This run uses the IHP SG13G2 PDK with a modified .lib file. The gates' delay, capacitance and power values were changed, so the results differ from those of the original IHP SG13G2. The other PDK files (.lef, .gds, wire RC) are unchanged.

File: src/rtl/matrix_unloader.sv
// rtl/matrix_unloader.sv - streams a result matrix off-chip as a dimension header followed by MS-first element nibbles
module matrix_unloader #(
  parameter int DATA_W = 16,
  parameter int ADDR_W = 8
) (
  input  logic              CLK,
  input  logic              RST_N,
  input  logic              start,
  input  logic [3:0]        rows,
  input  logic [3:0]        cols,
  output logic              rd_en,
  output logic [ADDR_W-1:0] rd_addr,
  input  logic [DATA_W-1:0] rd_data,
  output logic [3:0]        data,
  output logic              ctrl_logic,
  output logic              valid,
  input  logic              ready,
  output logic              busy,
  output logic              done
);

  localparam int NIBS  = DATA_W / 4;
  localparam int NIB_W = $clog2(NIBS + 1);

  typedef enum logic [2:0] {
    S_IDLE, S_HDR_R, S_HDR_C, S_FETCH, S_WAIT, S_SEND, S_DONE
  } state_t;

  state_t              state, state_nx;
  logic [3:0]          cols_q, cols_nx;
  logic [7:0]          total, total_nx;
  logic [7:0]          elem_idx, elem_nx;
  logic [7:0]          elem_inc;
  logic [NIB_W-1:0]    nib_idx, nib_nx;
  logic [DATA_W-1:0]   sh, sh_nx, sh_shift;
  logic [3:0]          data_nx;
  logic                ctrl_nx, valid_nx, rd_en_nx, busy_nx, done_nx;
  logic [ADDR_W-1:0]   rd_addr_nx;

  assign elem_inc = elem_idx + 8'd1;
  assign sh_shift = sh << 4;

  always_ff @(posedge CLK or negedge RST_N) begin
    if (!RST_N) begin
      state      <= S_IDLE;
      cols_q     <= '0;
      total      <= '0;
      elem_idx   <= '0;
      nib_idx    <= '0;
      sh         <= '0;
      data       <= '0;
      ctrl_logic <= 1'b0;
      valid      <= 1'b0;
      rd_en      <= 1'b0;
      rd_addr    <= '0;
      busy       <= 1'b0;
      done       <= 1'b0;
    end else begin
      state      <= state_nx;
      cols_q     <= cols_nx;
      total      <= total_nx;
      elem_idx   <= elem_nx;
      nib_idx    <= nib_nx;
      sh         <= sh_nx;
      data       <= data_nx;
      ctrl_logic <= ctrl_nx;
      valid      <= valid_nx;
      rd_en      <= rd_en_nx;
      rd_addr    <= rd_addr_nx;
      busy       <= busy_nx;
      done       <= done_nx;
    end
  end

  // Outputs are registered: each branch computes what the bus shows in the next state.
  always_comb begin
    state_nx   = state;
    cols_nx    = cols_q;
    total_nx   = total;
    elem_nx    = elem_idx;
    nib_nx     = nib_idx;
    sh_nx      = sh;
    data_nx    = data;
    ctrl_nx    = ctrl_logic;
    valid_nx   = valid;
    rd_en_nx   = 1'b0;
    rd_addr_nx = rd_addr;
    busy_nx    = busy;
    done_nx    = 1'b0;

    case (state)
      S_IDLE: begin
        if (start) begin
          cols_nx    = cols;
          total_nx   = {4'd0, rows} * {4'd0, cols};
          elem_nx    = '0;
          rd_addr_nx = '0;
          busy_nx    = 1'b1;
          valid_nx   = 1'b1;
          ctrl_nx    = 1'b1;
          data_nx    = rows;
          state_nx   = S_HDR_R;
        end
      end
      S_HDR_R: begin
        if (ready) begin
          data_nx  = cols_q;
          state_nx = S_HDR_C;
        end
      end
      S_HDR_C: begin
        if (ready) begin
          valid_nx = 1'b0;
          ctrl_nx  = 1'b0;
          if (total != 8'd0) begin
            rd_en_nx   = 1'b1;
            rd_addr_nx = ADDR_W'(elem_idx);
            state_nx   = S_FETCH;
          end else begin
            done_nx  = 1'b1;
            state_nx = S_DONE;
          end
        end
      end
      S_FETCH: begin
        state_nx = S_WAIT;
      end
      S_WAIT: begin
        sh_nx    = rd_data;
        nib_nx   = '0;
        data_nx  = rd_data[DATA_W-1 -: 4];
        ctrl_nx  = 1'b0;
        valid_nx = 1'b1;
        state_nx = S_SEND;
      end
      S_SEND: begin
        if (ready) begin
          sh_nx   = sh_shift;
          data_nx = sh_shift[DATA_W-1 -: 4];
          nib_nx  = nib_idx + 1'b1;
          if (nib_idx == NIB_W'(NIBS - 1)) begin
            elem_nx  = elem_inc;
            valid_nx = 1'b0;
            // Address advances by one per element, so row-major order needs no multiplier.
            if (elem_inc < total) begin
              rd_en_nx   = 1'b1;
              rd_addr_nx = ADDR_W'(elem_inc);
              state_nx   = S_FETCH;
            end else begin
              done_nx  = 1'b1;
              state_nx = S_DONE;
            end
          end
        end
      end
      S_DONE: begin
        busy_nx  = 1'b0;
        state_nx = S_IDLE;
      end
      default: state_nx = S_IDLE;
    endcase
  end

endmodule

File: config.mk
export PLATFORM = ihp-sg13g2
export DESIGN_NAME = matrix_unloader
export DESIGN_NICKNAME = d
export VERILOG_FILES = /design/src/rtl/matrix_unloader.sv
export SDC_FILE = /design/constraint.sdc
export NUM_CORES = 1
export LEC_CHECK = 0
export BUFFER_PORTS_ARGS = -buffer_cell sg13g2_buf_4
export CAP_MARGIN = 25
export CORE_ASPECT_RATIO = 0.8
export CORE_MARGIN = 24
export CORE_UTILIZATION = 60
export CTS_BUF_LIST = sg13g2_buf_4
export CTS_CLUSTER_SIZE = 8
export DETAILED_ROUTE_END_ITERATION = 12
export LIB_FILES = /design/modified/sg13g2_stdcell_typ_1p20V_25C.lib
export PLACE_DENSITY_LB_ADDON = 0.15
export SYNTH_ARGS = -nofsm -noshare
export SYNTH_HDL_FRONTEND = slang
export SYNTH_SLANG_ARGS = --single-unit
File: constraint.sdc
create_clock -name CLK -period 3.7 [get_ports CLK]
set_clock_uncertainty 0.2 [all_clocks]
set_input_delay 0.555 -clock CLK [delete_from_list [all_inputs] [get_ports CLK]]
set_output_delay 0.555 -clock CLK [all_outputs]
set_load 0.02 [all_outputs]
File: ihp-sg13g2_excerpts/config.mk
# From ihp-sg13g2/config.mk (excerpt)
# The design's config.mk overrides what is set with ?=.
export DONT_USE_CELLS += \
sg13g2_lgcp_1 \
sg13g2_sighold \
sg13g2_slgcp_1 \
sg13g2_dfrbp_2
export IO_PLACER_V ?= Metal2
export IO_PLACER_H ?= Metal3
export MIN_ROUTING_LAYER    ?= Metal2
export MAX_ROUTING_LAYER    ?= Metal5
File: ihp-sg13g2_excerpts/tech.lef
# From ihp-sg13g2/lef/sg13g2_tech.lef (excerpt)
LAYER Metal2
  TYPE ROUTING ;
  DIRECTION VERTICAL ;
  PITCH 0.48 ;
  WIDTH 0.20 ;
END Metal2
LAYER Metal3
  TYPE ROUTING ;
  DIRECTION HORIZONTAL ;
  PITCH 0.42 ;
  WIDTH 0.20 ;
END Metal3
LAYER Metal4
  TYPE ROUTING ;
  DIRECTION VERTICAL ;
  PITCH 0.48 ;
  WIDTH 0.20 ;
END Metal4
LAYER Metal5
  TYPE ROUTING ;
  DIRECTION HORIZONTAL ;
  PITCH 0.42 ;
  WIDTH 0.20 ;
END Metal5
# From ihp-sg13g2/lef/sg13g2_stdcell.lef (excerpt)
SITE CoreSite
  CLASS CORE ;
  SIZE 0.48 BY 3.78 ;
END CoreSite
File: ihp-sg13g2_excerpts/setRC.tcl
# From ihp-sg13g2/setRC.tcl (excerpt)
# kohm/um and pF/um, for estimates until the routed wires are extracted.
set_layer_rc -layer Metal2 -resistance 2.53519E-03 -capacitance 1.69121E-04
set_layer_rc -layer Metal3 -resistance 1.54329E-03 -capacitance 1.82832E-04
set_layer_rc -layer Metal4 -resistance 6.31424E-04 -capacitance 1.66454E-04
set_layer_rc -layer Metal5 -resistance 6.84051E-04 -capacitance 8.57431E-05
set_wire_rc -signal -resistance 2.07259E-03 -capacitance 1.73072E-04
set_wire_rc -clock -resistance 2.48603E-03 -capacitance 1.44812E-04
File: ihp-sg13g2_excerpts/modified/cells.lib
/* modified .lib: these are not the original PDK's values */
/* An excerpt, not the whole library; the values are the modified ones that the flow read. It holds,
   for a selection of cell families, the type with the most instances after synthesis. Some cells of
   the worst setup path after layout are included. Some of that path's arcs have their delay table,
   with only the index points near the path's slews and loads. Of an arc's conditions, only those
   that set its delay on the path are kept. Further tables are examples, with their first few index
   points only. Everything else is left out. */
/* /design/modified/sg13g2_stdcell_typ_1p20V_25C.lib (modified) */
library (sg13g2_stdcell_typ_1p20V_25C) {
  delay_model : table_lookup;
  capacitive_load_unit (1,pf);
  leakage_power_unit : "1pW";
  time_unit : "1ns";
  voltage_unit : "1V";
  nom_voltage : 1.2;
  power_lut_template (POWER_7x7ds1) {
    variable_1 : input_transition_time;
    variable_2 : total_output_net_capacitance;
  }
  lu_table_template (TIMING_DELAY_7x7ds1) {
    variable_1 : input_net_transition;
    variable_2 : total_output_net_capacitance;
  }
  power_lut_template (passive_POWER_7x1ds1) {
    variable_1 : input_transition_time;
  }
  cell (sg13g2_a21oi_1) {
    area : 9.072;
    cell_leakage_power : 68.6862;
    pin (Y) {
      direction : "output";
      function : "!((A1*A2)+B1)";
      max_capacitance : 0.3;
      internal_power () {
        related_pin : "B1";
        rise_power (POWER_7x7ds1) {
          index_1 ("0.0186, 0.0966");
          index_2 ("0.001, 0.0234, 0.039");
          values ( \
            "0.00324103, 0.00388768, 0.00382803", \
            "0.00315512, 0.00352801, 0.00359743" \
          );
        }
      }
    }
    pin (A1) {
      direction : "input";
      capacitance : 0.0029235;
    }
    pin (A2) {
      direction : "input";
      capacitance : 0.00295801;
    }
    pin (B1) {
      direction : "input";
      capacitance : 0.00279194;
    }
  }
  cell (sg13g2_a21oi_2) {
    area : 14.5152;
    pin (Y) {
      direction : "output";
      function : "!((A1*A2)+B1)";
      max_capacitance : 0.6;
      timing () {
        related_pin : "A1";
        timing_sense : negative_unate;
        timing_type : combinational;
        cell_rise (TIMING_DELAY_7x7ds1) {
          index_1 ("0.174, 0.3294, 0.6408");
          index_2 ("0.001, 0.0468");
          values ( \
            "0.073018, 0.216599", \
            "0.0866219, 0.259991", \
            "0.100463, 0.329168" \
          );
        }
      }
    }
    pin (A1) {
      direction : "input";
      capacitance : 0.00563865;
    }
    pin (A2) {
      direction : "input";
      capacitance : 0.00589787;
    }
    pin (B1) {
      direction : "input";
      capacitance : 0.00547091;
    }
  }
  cell (sg13g2_and2_1) {
    area : 9.072;
    cell_leakage_power : 89.4465;
    pin (X) {
      direction : "output";
      function : "(A*B)";
      max_capacitance : 0.3;
      timing () {
        related_pin : "B";
        timing_sense : positive_unate;
        timing_type : combinational;
        cell_rise (TIMING_DELAY_7x7ds1) {
          index_1 ("0.0966, 0.174, 0.3294");
          index_2 ("0.0234, 0.039, 0.0648");
          values ( \
            "0.281119, 0.352698, 0.470196", \
            "0.317652, 0.389325, 0.507037", \
            "0.371654, 0.443199, 0.560842" \
          );
        }
      }
    }
    pin (A) {
      direction : "input";
      capacitance : 0.0031782;
    }
    pin (B) {
      direction : "input";
      capacitance : 0.00317015;
    }
  }
  cell (sg13g2_buf_1) {
    area : 7.2576;
    cell_leakage_power : 82.7377;
    pin (X) {
      direction : "output";
      function : "A";
      max_capacitance : 0.3;
      timing () {
        related_pin : "A";
        timing_sense : positive_unate;
        timing_type : combinational;
        cell_rise (TIMING_DELAY_7x7ds1) {
          index_1 ("0.0186, 0.0966, 0.174");
          index_2 ("0.0234, 0.039, 0.0648, 0.108");
          values ( \
            "0.177585, 0.244692, 0.355461, 0.540492", \
            "0.229811, 0.297027, 0.407623, 0.592937", \
            "0.263, 0.330088, 0.44087, 0.625936" \
          );
        }
      }
    }
    pin (A) {
      direction : "input";
      capacitance : 0.0027387;
    }
  }
  cell (sg13g2_dfrbpq_1) {
    area : 48.9888;
    cell_leakage_power : 178.681;
    pin (Q) {
      direction : "output";
      function : "IQ";
      max_capacitance : 0.3;
      timing () {
        related_pin : "CLK";
        timing_sense : non_unate;
        timing_type : rising_edge;
        cell_rise (TIMING_DELAY_7x7ds1) {
          index_1 ("0.0186, 0.0966, 0.174");
          index_2 ("0.0234, 0.039");
          values ( \
            "0.303532, 0.362875", \
            "0.355792, 0.415294", \
            "0.390793, 0.450279" \
          );
        }
      }
    }
    pin (CLK) {
      direction : "input";
      capacitance : 0.00246502;
      internal_power () {
        rise_power (passive_POWER_7x1ds1) {
          index_1 ("0.0186, 0.0966, 0.174");
          values ( \
            "0.0150236, 0.0144983, 0.0145342" \
          );
        }
      }
    }
    pin (D) {
      direction : "input";
      capacitance : 0.00126346;
    }
    pin (RESET_B) {
      direction : "input";
      capacitance : 0.00452713;
    }
    ff (IQ,IQN) {
      clear : "RESET_B'";
      clocked_on : "CLK";
      next_state : "D";
    }
  }
  cell (sg13g2_inv_1) {
    area : 5.4432;
    cell_leakage_power : 25.8313;
    pin (Y) {
      direction : "output";
      function : "!(A)";
      max_capacitance : 0.3;
      timing () {
        related_pin : "A";
        timing_sense : negative_unate;
        timing_type : combinational;
        cell_rise (TIMING_DELAY_7x7ds1) {
          index_1 ("0.0186, 0.0966, 0.174");
          index_2 ("0.001, 0.0234, 0.039");
          values ( \
            "0.0281736, 0.116309, 0.175548", \
            "0.0545718, 0.174509, 0.236109", \
            "0.0677592, 0.220611, 0.289395" \
          );
        }
      }
    }
    pin (A) {
      direction : "input";
      capacitance : 0.00246601;
    }
  }
  cell (sg13g2_mux2_1) {
    area : 18.144;
    cell_leakage_power : 93.6088;
    pin (X) {
      direction : "output";
      function : "(!S*A0)+(S*A1)";
      max_capacitance : 0.3;
      timing () {
        related_pin : "S";
        timing_sense : negative_unate;
        timing_type : combinational;
        when : "(A0 * !A1)";
        cell_fall (TIMING_DELAY_7x7ds1) {
          index_1 ("0.0966, 0.174, 0.3294, 0.6408");
          index_2 ("0.001, 0.0234");
          values ( \
            "0.227029, 0.314156", \
            "0.255111, 0.342082", \
            "0.295392, 0.382487", \
            "0.35431, 0.441437" \
          );
        }
      }
    }
    pin (A0) {
      direction : "input";
      capacitance : 0.00280836;
    }
    pin (A1) {
      direction : "input";
      capacitance : 0.00291346;
    }
    pin (S) {
      direction : "input";
      capacitance : 0.00510081;
    }
  }
  cell (sg13g2_nand2_1) {
    area : 7.2576;
    cell_leakage_power : 31.6858;
    pin (Y) {
      direction : "output";
      function : "!(A*B)";
      max_capacitance : 0.3;
      timing () {
        related_pin : "A";
        timing_sense : negative_unate;
        timing_type : combinational;
        cell_rise (TIMING_DELAY_7x7ds1) {
          index_1 ("0.0186, 0.0966");
          index_2 ("0.001, 0.0234");
          values ( \
            "0.0283975, 0.108575", \
            "0.054632, 0.161891" \
          );
        }
      }
    }
    pin (A) {
      direction : "input";
      capacitance : 0.00366513;
    }
    pin (B) {
      direction : "input";
      capacitance : 0.00378221;
    }
  }
  cell (sg13g2_nor2_1) {
    area : 7.2576;
    cell_leakage_power : 54.7295;
    pin (Y) {
      direction : "output";
      function : "!(A+B)";
      max_capacitance : 0.3;
    }
    pin (A) {
      direction : "input";
      capacitance : 0.00273661;
    }
    pin (B) {
      direction : "input";
      capacitance : 0.00262715;
    }
  }
  cell (sg13g2_nor4_2) {
    area : 21.7728;
    pin (Y) {
      direction : "output";
      function : "!(A+B+C+D)";
      max_capacitance : 0.6;
      timing () {
        related_pin : "D";
        timing_sense : negative_unate;
        timing_type : combinational;
        cell_rise (TIMING_DELAY_7x7ds1) {
          index_1 ("0.0186, 0.0966, 0.174");
          index_2 ("0.001, 0.0468, 0.078");
          values ( \
            "0.0554167, 0.302523, 0.466916", \
            "0.0770181, 0.325323, 0.490351", \
            "0.0929249, 0.349624, 0.514492" \
          );
        }
      }
    }
    pin (A) {
      direction : "input";
      capacitance : 0.00518299;
    }
    pin (B) {
      direction : "input";
      capacitance : 0.00514544;
    }
    pin (C) {
      direction : "input";
      capacitance : 0.00510485;
    }
    pin (D) {
      direction : "input";
      capacitance : 0.00498057;
    }
  }
  cell (sg13g2_o21ai_1) {
    area : 9.072;
    cell_leakage_power : 45.5904;
    pin (Y) {
      direction : "output";
      function : "!((A1+A2)*B1)";
      max_capacitance : 0.3;
      timing () {
        related_pin : "B1";
        timing_sense : negative_unate;
        timing_type : combinational;
        when : "(!A1 * A2)";
        cell_fall (TIMING_DELAY_7x7ds1) {
          index_1 ("0.0966, 0.174");
          index_2 ("0.0234, 0.039");
          values ( \
            "0.150064, 0.209424", \
            "0.180779, 0.244166" \
          );
        }
      }
      internal_power () {
        related_pin : "B1";
        rise_power (POWER_7x7ds1) {
          index_1 ("0.0186, 0.0966");
          index_2 ("0.001, 0.0234");
          values ( \
            "0.00158805, 0.00206962", \
            "0.00144423, 0.0018483" \
          );
        }
      }
    }
    pin (A1) {
      direction : "input";
      capacitance : 0.00377614;
    }
    pin (A2) {
      direction : "input";
      capacitance : 0.00374147;
    }
    pin (B1) {
      direction : "input";
      capacitance : 0.00359479;
    }
  }
  cell (sg13g2_or2_1) {
    area : 9.072;
    cell_leakage_power : 41.3622;
    pin (X) {
      direction : "output";
      function : "(A+B)";
      max_capacitance : 0.3;
      timing () {
        related_pin : "A";
        timing_sense : positive_unate;
        timing_type : combinational;
        cell_rise (TIMING_DELAY_7x7ds1) {
          index_1 ("0.0186, 0.0966");
          index_2 ("0.001, 0.0234, 0.039");
          values ( \
            "0.0845501, 0.183511, 0.248661", \
            "0.140296, 0.240042, 0.305271" \
          );
        }
      }
    }
    pin (A) {
      direction : "input";
      capacitance : 0.00209844;
    }
    pin (B) {
      direction : "input";
      capacitance : 0.00195255;
    }
  }
  cell (sg13g2_xnor2_1) {
    area : 14.5152;
    cell_leakage_power : 105.174;
    pin (Y) {
      direction : "output";
      function : "!(A^B)";
      max_capacitance : 0.3;
      timing () {
        related_pin : "A";
        timing_sense : non_unate;
        timing_type : combinational;
        cell_rise (TIMING_DELAY_7x7ds1) {
          index_1 ("0.0186, 0.0966");
          index_2 ("0.001, 0.0234");
          values ( \
            "0.055484, 0.190143", \
            "0.0835766, 0.222955" \
          );
        }
      }
    }
    pin (A) {
      direction : "input";
      capacitance : 0.00618397;
    }
    pin (B) {
      direction : "input";
      capacitance : 0.00559714;
    }
  }
}
Results with the modified .lib:
# Use of the excerpt's cells after synthesis

Cells by type:

| cell type        | number | area (sq um) |
|---|---|---|
| o21ai_1          | 59     | 535.2 |
| dfrbpq_1         | 55     | 2694.4 |
| nand2_1          | 48     | 348.4 |
| a21oi_1          | 46     | 417.3 |
| nor2_1           | 27     | 196.0 |
| buf_1            | 23     | 166.9 |
| inv_1            | 23     | 125.2 |
| mux2_1           | 21     | 381.0 |
| and2_1           | 17     | 154.2 |
| xnor2_1          | 14     | 203.2 |
| or2_1            | 6      | 54.4 |
| a21oi_2          | 2      | 29.0 |
| nor4_2           | 1      | 21.8 |
| other types (20) | 141    | 1624.9 |
| total            | 483    | 6951.9 |

# Worst setup path after layout, arc by arc

With extracted wires. A load is pins plus wire; the timer also models wire resistance, so a delay can differ from the table's value at that load.

Kind: reg-to-reg
Launch clock arrival: 0.4039 ns

Arc by arc:

| cell type | arc    | edges      | input wire delay (ns) | input slew (ns) | output load (pF) | cell delay (ns) |
|---|---|---|---|---|---|---|
| dfrbpq_1  | CLK->Q | rise->rise | 0.0000                | 0.0773          | 0.0367           | 0.3932 |
| and4_2    | C->X   | rise->rise | 0.0005                | 0.2110          | 0.0088           | 0.3984 |
| buf_1     | A->X   | rise->rise | 0.0001                | 0.0914          | 0.0430           | 0.3102 |
| and2_1    | B->X   | rise->rise | 0.0005                | 0.2771          | 0.0292           | 0.3801 |
| nor2_2    | A->Y   | rise->fall | 0.0002                | 0.2092          | 0.0068           | 0.0743 |
| nor4_2    | D->Y   | fall->rise | 0.0000                | 0.0482          | 0.0088           | 0.1056 |
| o21ai_1   | B1->Y  | rise->fall | 0.0002                | 0.1198          | 0.0341           | 0.2003 |
| a21oi_2   | A1->Y  | fall->rise | 0.0011                | 0.1946          | 0.0420           | 0.2066 |
| mux2_1    | S->X   | rise->fall | 0.0005                | 0.1843          | 0.0024           | 0.2631 |

Data arrival time: 2.7388 ns
Required time: 3.7454 ns
Slack: 1.0066 ns

Results with the modified .lib:
==> impl_metrics.json <==
{
  "tns_ns": 0,
  "num_tap_cells": 0,
  "p_leak_uw": 0.107,
  "period_needed_ns": 2.69,
  "clkSinkCount": 55,
  "grt-ovfl-total": 0,
  "reg2reg_from": "elem_idx[2]",
  "cts.hold.buffers_added": 0,
  "start_util_pct": 63.9,
  "crit_path_end_kind": "flop",
  "antenna_found_initial": 0,
  "io_pins": 45,
  "synth_comb_area_leader": "compound AO/OA/AOI/OAI gates",
  "drive_gt1_share_pct": 11.3,
  "ys_types": 33,
  "holdPathStages": 3,
  "crit_path_max_fanout": 8,
  "p_sw_uw": 686,
  "grt_max_degree": 9,
  "fin_hold_ws_ns": 0.177,
  "grt_setup_unrepaired": "false",
  "r2r_slack_ns": 1.01,
  "fin_crit_sh_pct": 72.8,
  "grt_pass1_vias": 3609,
  "synth.largest_area_cell": "dfrbpq_1",
  "syn_area_um2": 6950,
  "seqPwrFrac_pct": 57.7,
  "drt-vias-per-instance": 6.67,
  "cts.clk_slew.worst_paths_ns": 0.08,
  "track_usage_pct": 7.38,
  "syn2layout_area_growth_pct": 9.19,
  "wl_mm": 13.4,
  "tightest_slew_ns": 0.400,
  "ant_nets": 0,
  "synth-xor-area-share_pct": 3.34,
  "p_int_uw": 2050,
  "cp.required_ns": 3.75,
  "drcViolationCount": 0,
  "outcome": "complete, no violations",
  "num_rows": 24,
  "cts_setup_buffers": 0,
  "worst_setup_path_start_kind": "flop",
  "num_antenna_cells": 0,
  "vias": 3606,
  "drt-metal2-wl_mm": 6.69,
  "synth_seq_area_share_pct": 38.8,
  "cts_resized": 0,
  "drv_cap": 0,
  "ys_top_cells_by_area": "dfrbpq_1, o21ai_1, a21oi_1",
  "drv_slew": 0,
  "dieArea_um2": 24300,
  "finalSetupViolCount": 0,
  "synth-compound-area-share_pct": 22.3,
  "p_per_area_nw_per_um2": 361,
  "clockBufferDepth": 2,
  "dp_hpwl_mm": 10.6,
  "worstRegToRegCells": 8,
  "switching_share_pct": 25.1,
  "gp_congestion": 0.496,
  "grt_pass1_wl_mm": 21.5,
  "max_slew_margin_pct": 84.0,
  "ir_drop_v": 0.00488,
  "synthSimpleGateAreaFrac_pct": 21.6,
  "hold_end": "sh[0]",
  "synth_mux_area_share_pct": 5.48,
  "ys_warn_count": 1,
  "wl_per_cell_um": 24.7,
  "die_h_um": 144,
  "worstSetupPathType": "reg2reg",
  "fin_total_pwr_uw": 2740,
  "hold_viol": 0,
  "syn-mean-instance-area_um2": 14.4,
  "synth_nets": 511,
  "drv_fanout": 0,
  "fin_nets": 570,
  "synth_common_cells": "o21ai_1, dfrbpq_1, nand2_1",
  "numCtsBuffers": 9,
  "synth_top_area_share_pct": 38.8,
  "firstDrtPassIters": 5,
  "htreeDepth": 3,
  "reg2reg_to": "rd_addr[6]",
  "design.core.area_um2": 10900,
  "synth_seq_cells": 55,
  "clk_latency_ns": 0.41,
  "cts-root-buf": "buf_4",
  "hold_path_class": "in2reg",
  "synth.most_common_cell": "o21ai_1",
  "wl_metal4_um": 669,
  "synthFlopType": "dfrbpq_1",
  "die_w_um": 168,
  "metal3_length_mm": 5.98,
  "postSynthCellCount": 483,
  "cts_tree": "built",
  "hp-start": "rd_data[0]",
  "clockPowerShare_pct": 9.2,
  "combPwrFrac_pct": 33.1,
  "drtIter0Drc": 398,
  "crit_arrival_ns": 2.74,
  "max_freq_mhz": 371,
  "io_buffers": 44
}
[stage by stage]
stage | util [%] | std cells | area [um^2] | worst slack [ns]
after floorplan | - | 483 | 6950 | 1.37
after global placement | 68.5 | 531 | 7460 | 1.01
after detailed placement | 68.5 | 531 | 7460 | 0.899
after CTS | 69.7 | 541 | 7590 | 1.03
after global routing | 69.7 | 541 | 7590 | 0.847
final | 69.7 | 541 | 7590 | 1.01
[power by group through the flow]
| stage | clock (uW) | combinational, uW | sequential, uW |
|---|---|---|---|
| 2_1_floorplan | 0 | 703 | 1590 |
| 5_1_grt | 285 | 993 | 1600 |
| 4_1_cts | 261 | 901 | 1580 |
| 3_5_place_dp | 0 | 895 | 1610 |
| 3_3_place_gp | 0 | 877 | 1600 |
| 6_report | 251 | 906 | 1580 |
[registers in the layout, summed over array words and instances (netlist names), 3 cells and up]
name / count
rd_addr: 8
sh: 12
nib_idx: 3
data: 4
cols_q: 4
state: 3
elem_idx: 8
total: 8
[area by class of cell]
type / count / area (um^2)
sequential: 55 / 2690
fill: 544 / 3290
timing repair buffer: 89 / 965
clock inverter: 1 / 5.44
multi-input combinational: 364 / 3670
clock buffer: 9 / 131
inverter: 23 / 125
[worst max-delay path by stage]
stage | start | slack, ns | endpoint | cells after the start
6_report | elem_idx[2] | 1.01 | rd_addr[6] | 8
5_1_grt | elem_idx[2] | 0.85 | rd_addr[7] | 8
4_1_cts | elem_idx[2] | 1.03 | rd_addr[7] | 8
3_5_place_dp | cols[1] | 0.90 | total[5] | 9
3_3_place_gp | cols[1] | 1.01 | total[5] | 9
2_1_floorplan | rows[2] | 1.37 | total[5] | 9
[cells by family (layout without fill, tap and decap cells)]
group,after synthesis,count (layout)
AOI/OAI and AO/OA,154,154
xor gates and xnor gates,16,16
buffers and inverters,64,122
DFF,55,55
muxes,21,21
and+or+nand+nor,173,173
[per-layer routing]
layer   vias up  share of wire, %  global-route usage [%]
Metal3      126                45                    11.8
Metal4        2               5.0                       0
Metal2     1641                50                    18.4
Metal5        -              0.10                       0
Metal1     1837                 -                       -
[worst max-delay path, cell delays in order, from the launching register on]
cell,delay [ns]
dfrbpq_1,0.39
and4_2,0.40
buf_1,0.31
and2_1,0.38
nor2_2,0.07
nor4_2,0.11
o21ai_1,0.20
a21oi_2,0.21
mux2_1,0.26
[cells in the final DEF (no fill, tap or decap)]
master,Yosys,final
a21o_1,17,17
a21oi_1,46,46
a21oi_2,2,2
a221oi_1,8,8
a22oi_1,22,22
and2_1,17,17
and3_1,3,3
and3_2,1,1
and4_2,1,1
buf_1,23,45
buf_4,3,53
dfrbpq_1,55,55
inv_1,23,24
mux2_1,21,21
nand2_1,48,48
nand2b_1,15,15
nand3_1,16,16
nand3b_1,2,2
nand4_1,4,4
nor2_1,27,27
nor2_2,3,3
nor2b_1,12,12
nor3_1,12,12
nor4_1,2,2
nor4_2,1,1
o21ai_1,59,59
or2_1,6,6
or3_1,2,2
or4_1,1,1
xnor2_1,14,14
xor2_1,2,2
(Power assumes the default switching activity.)
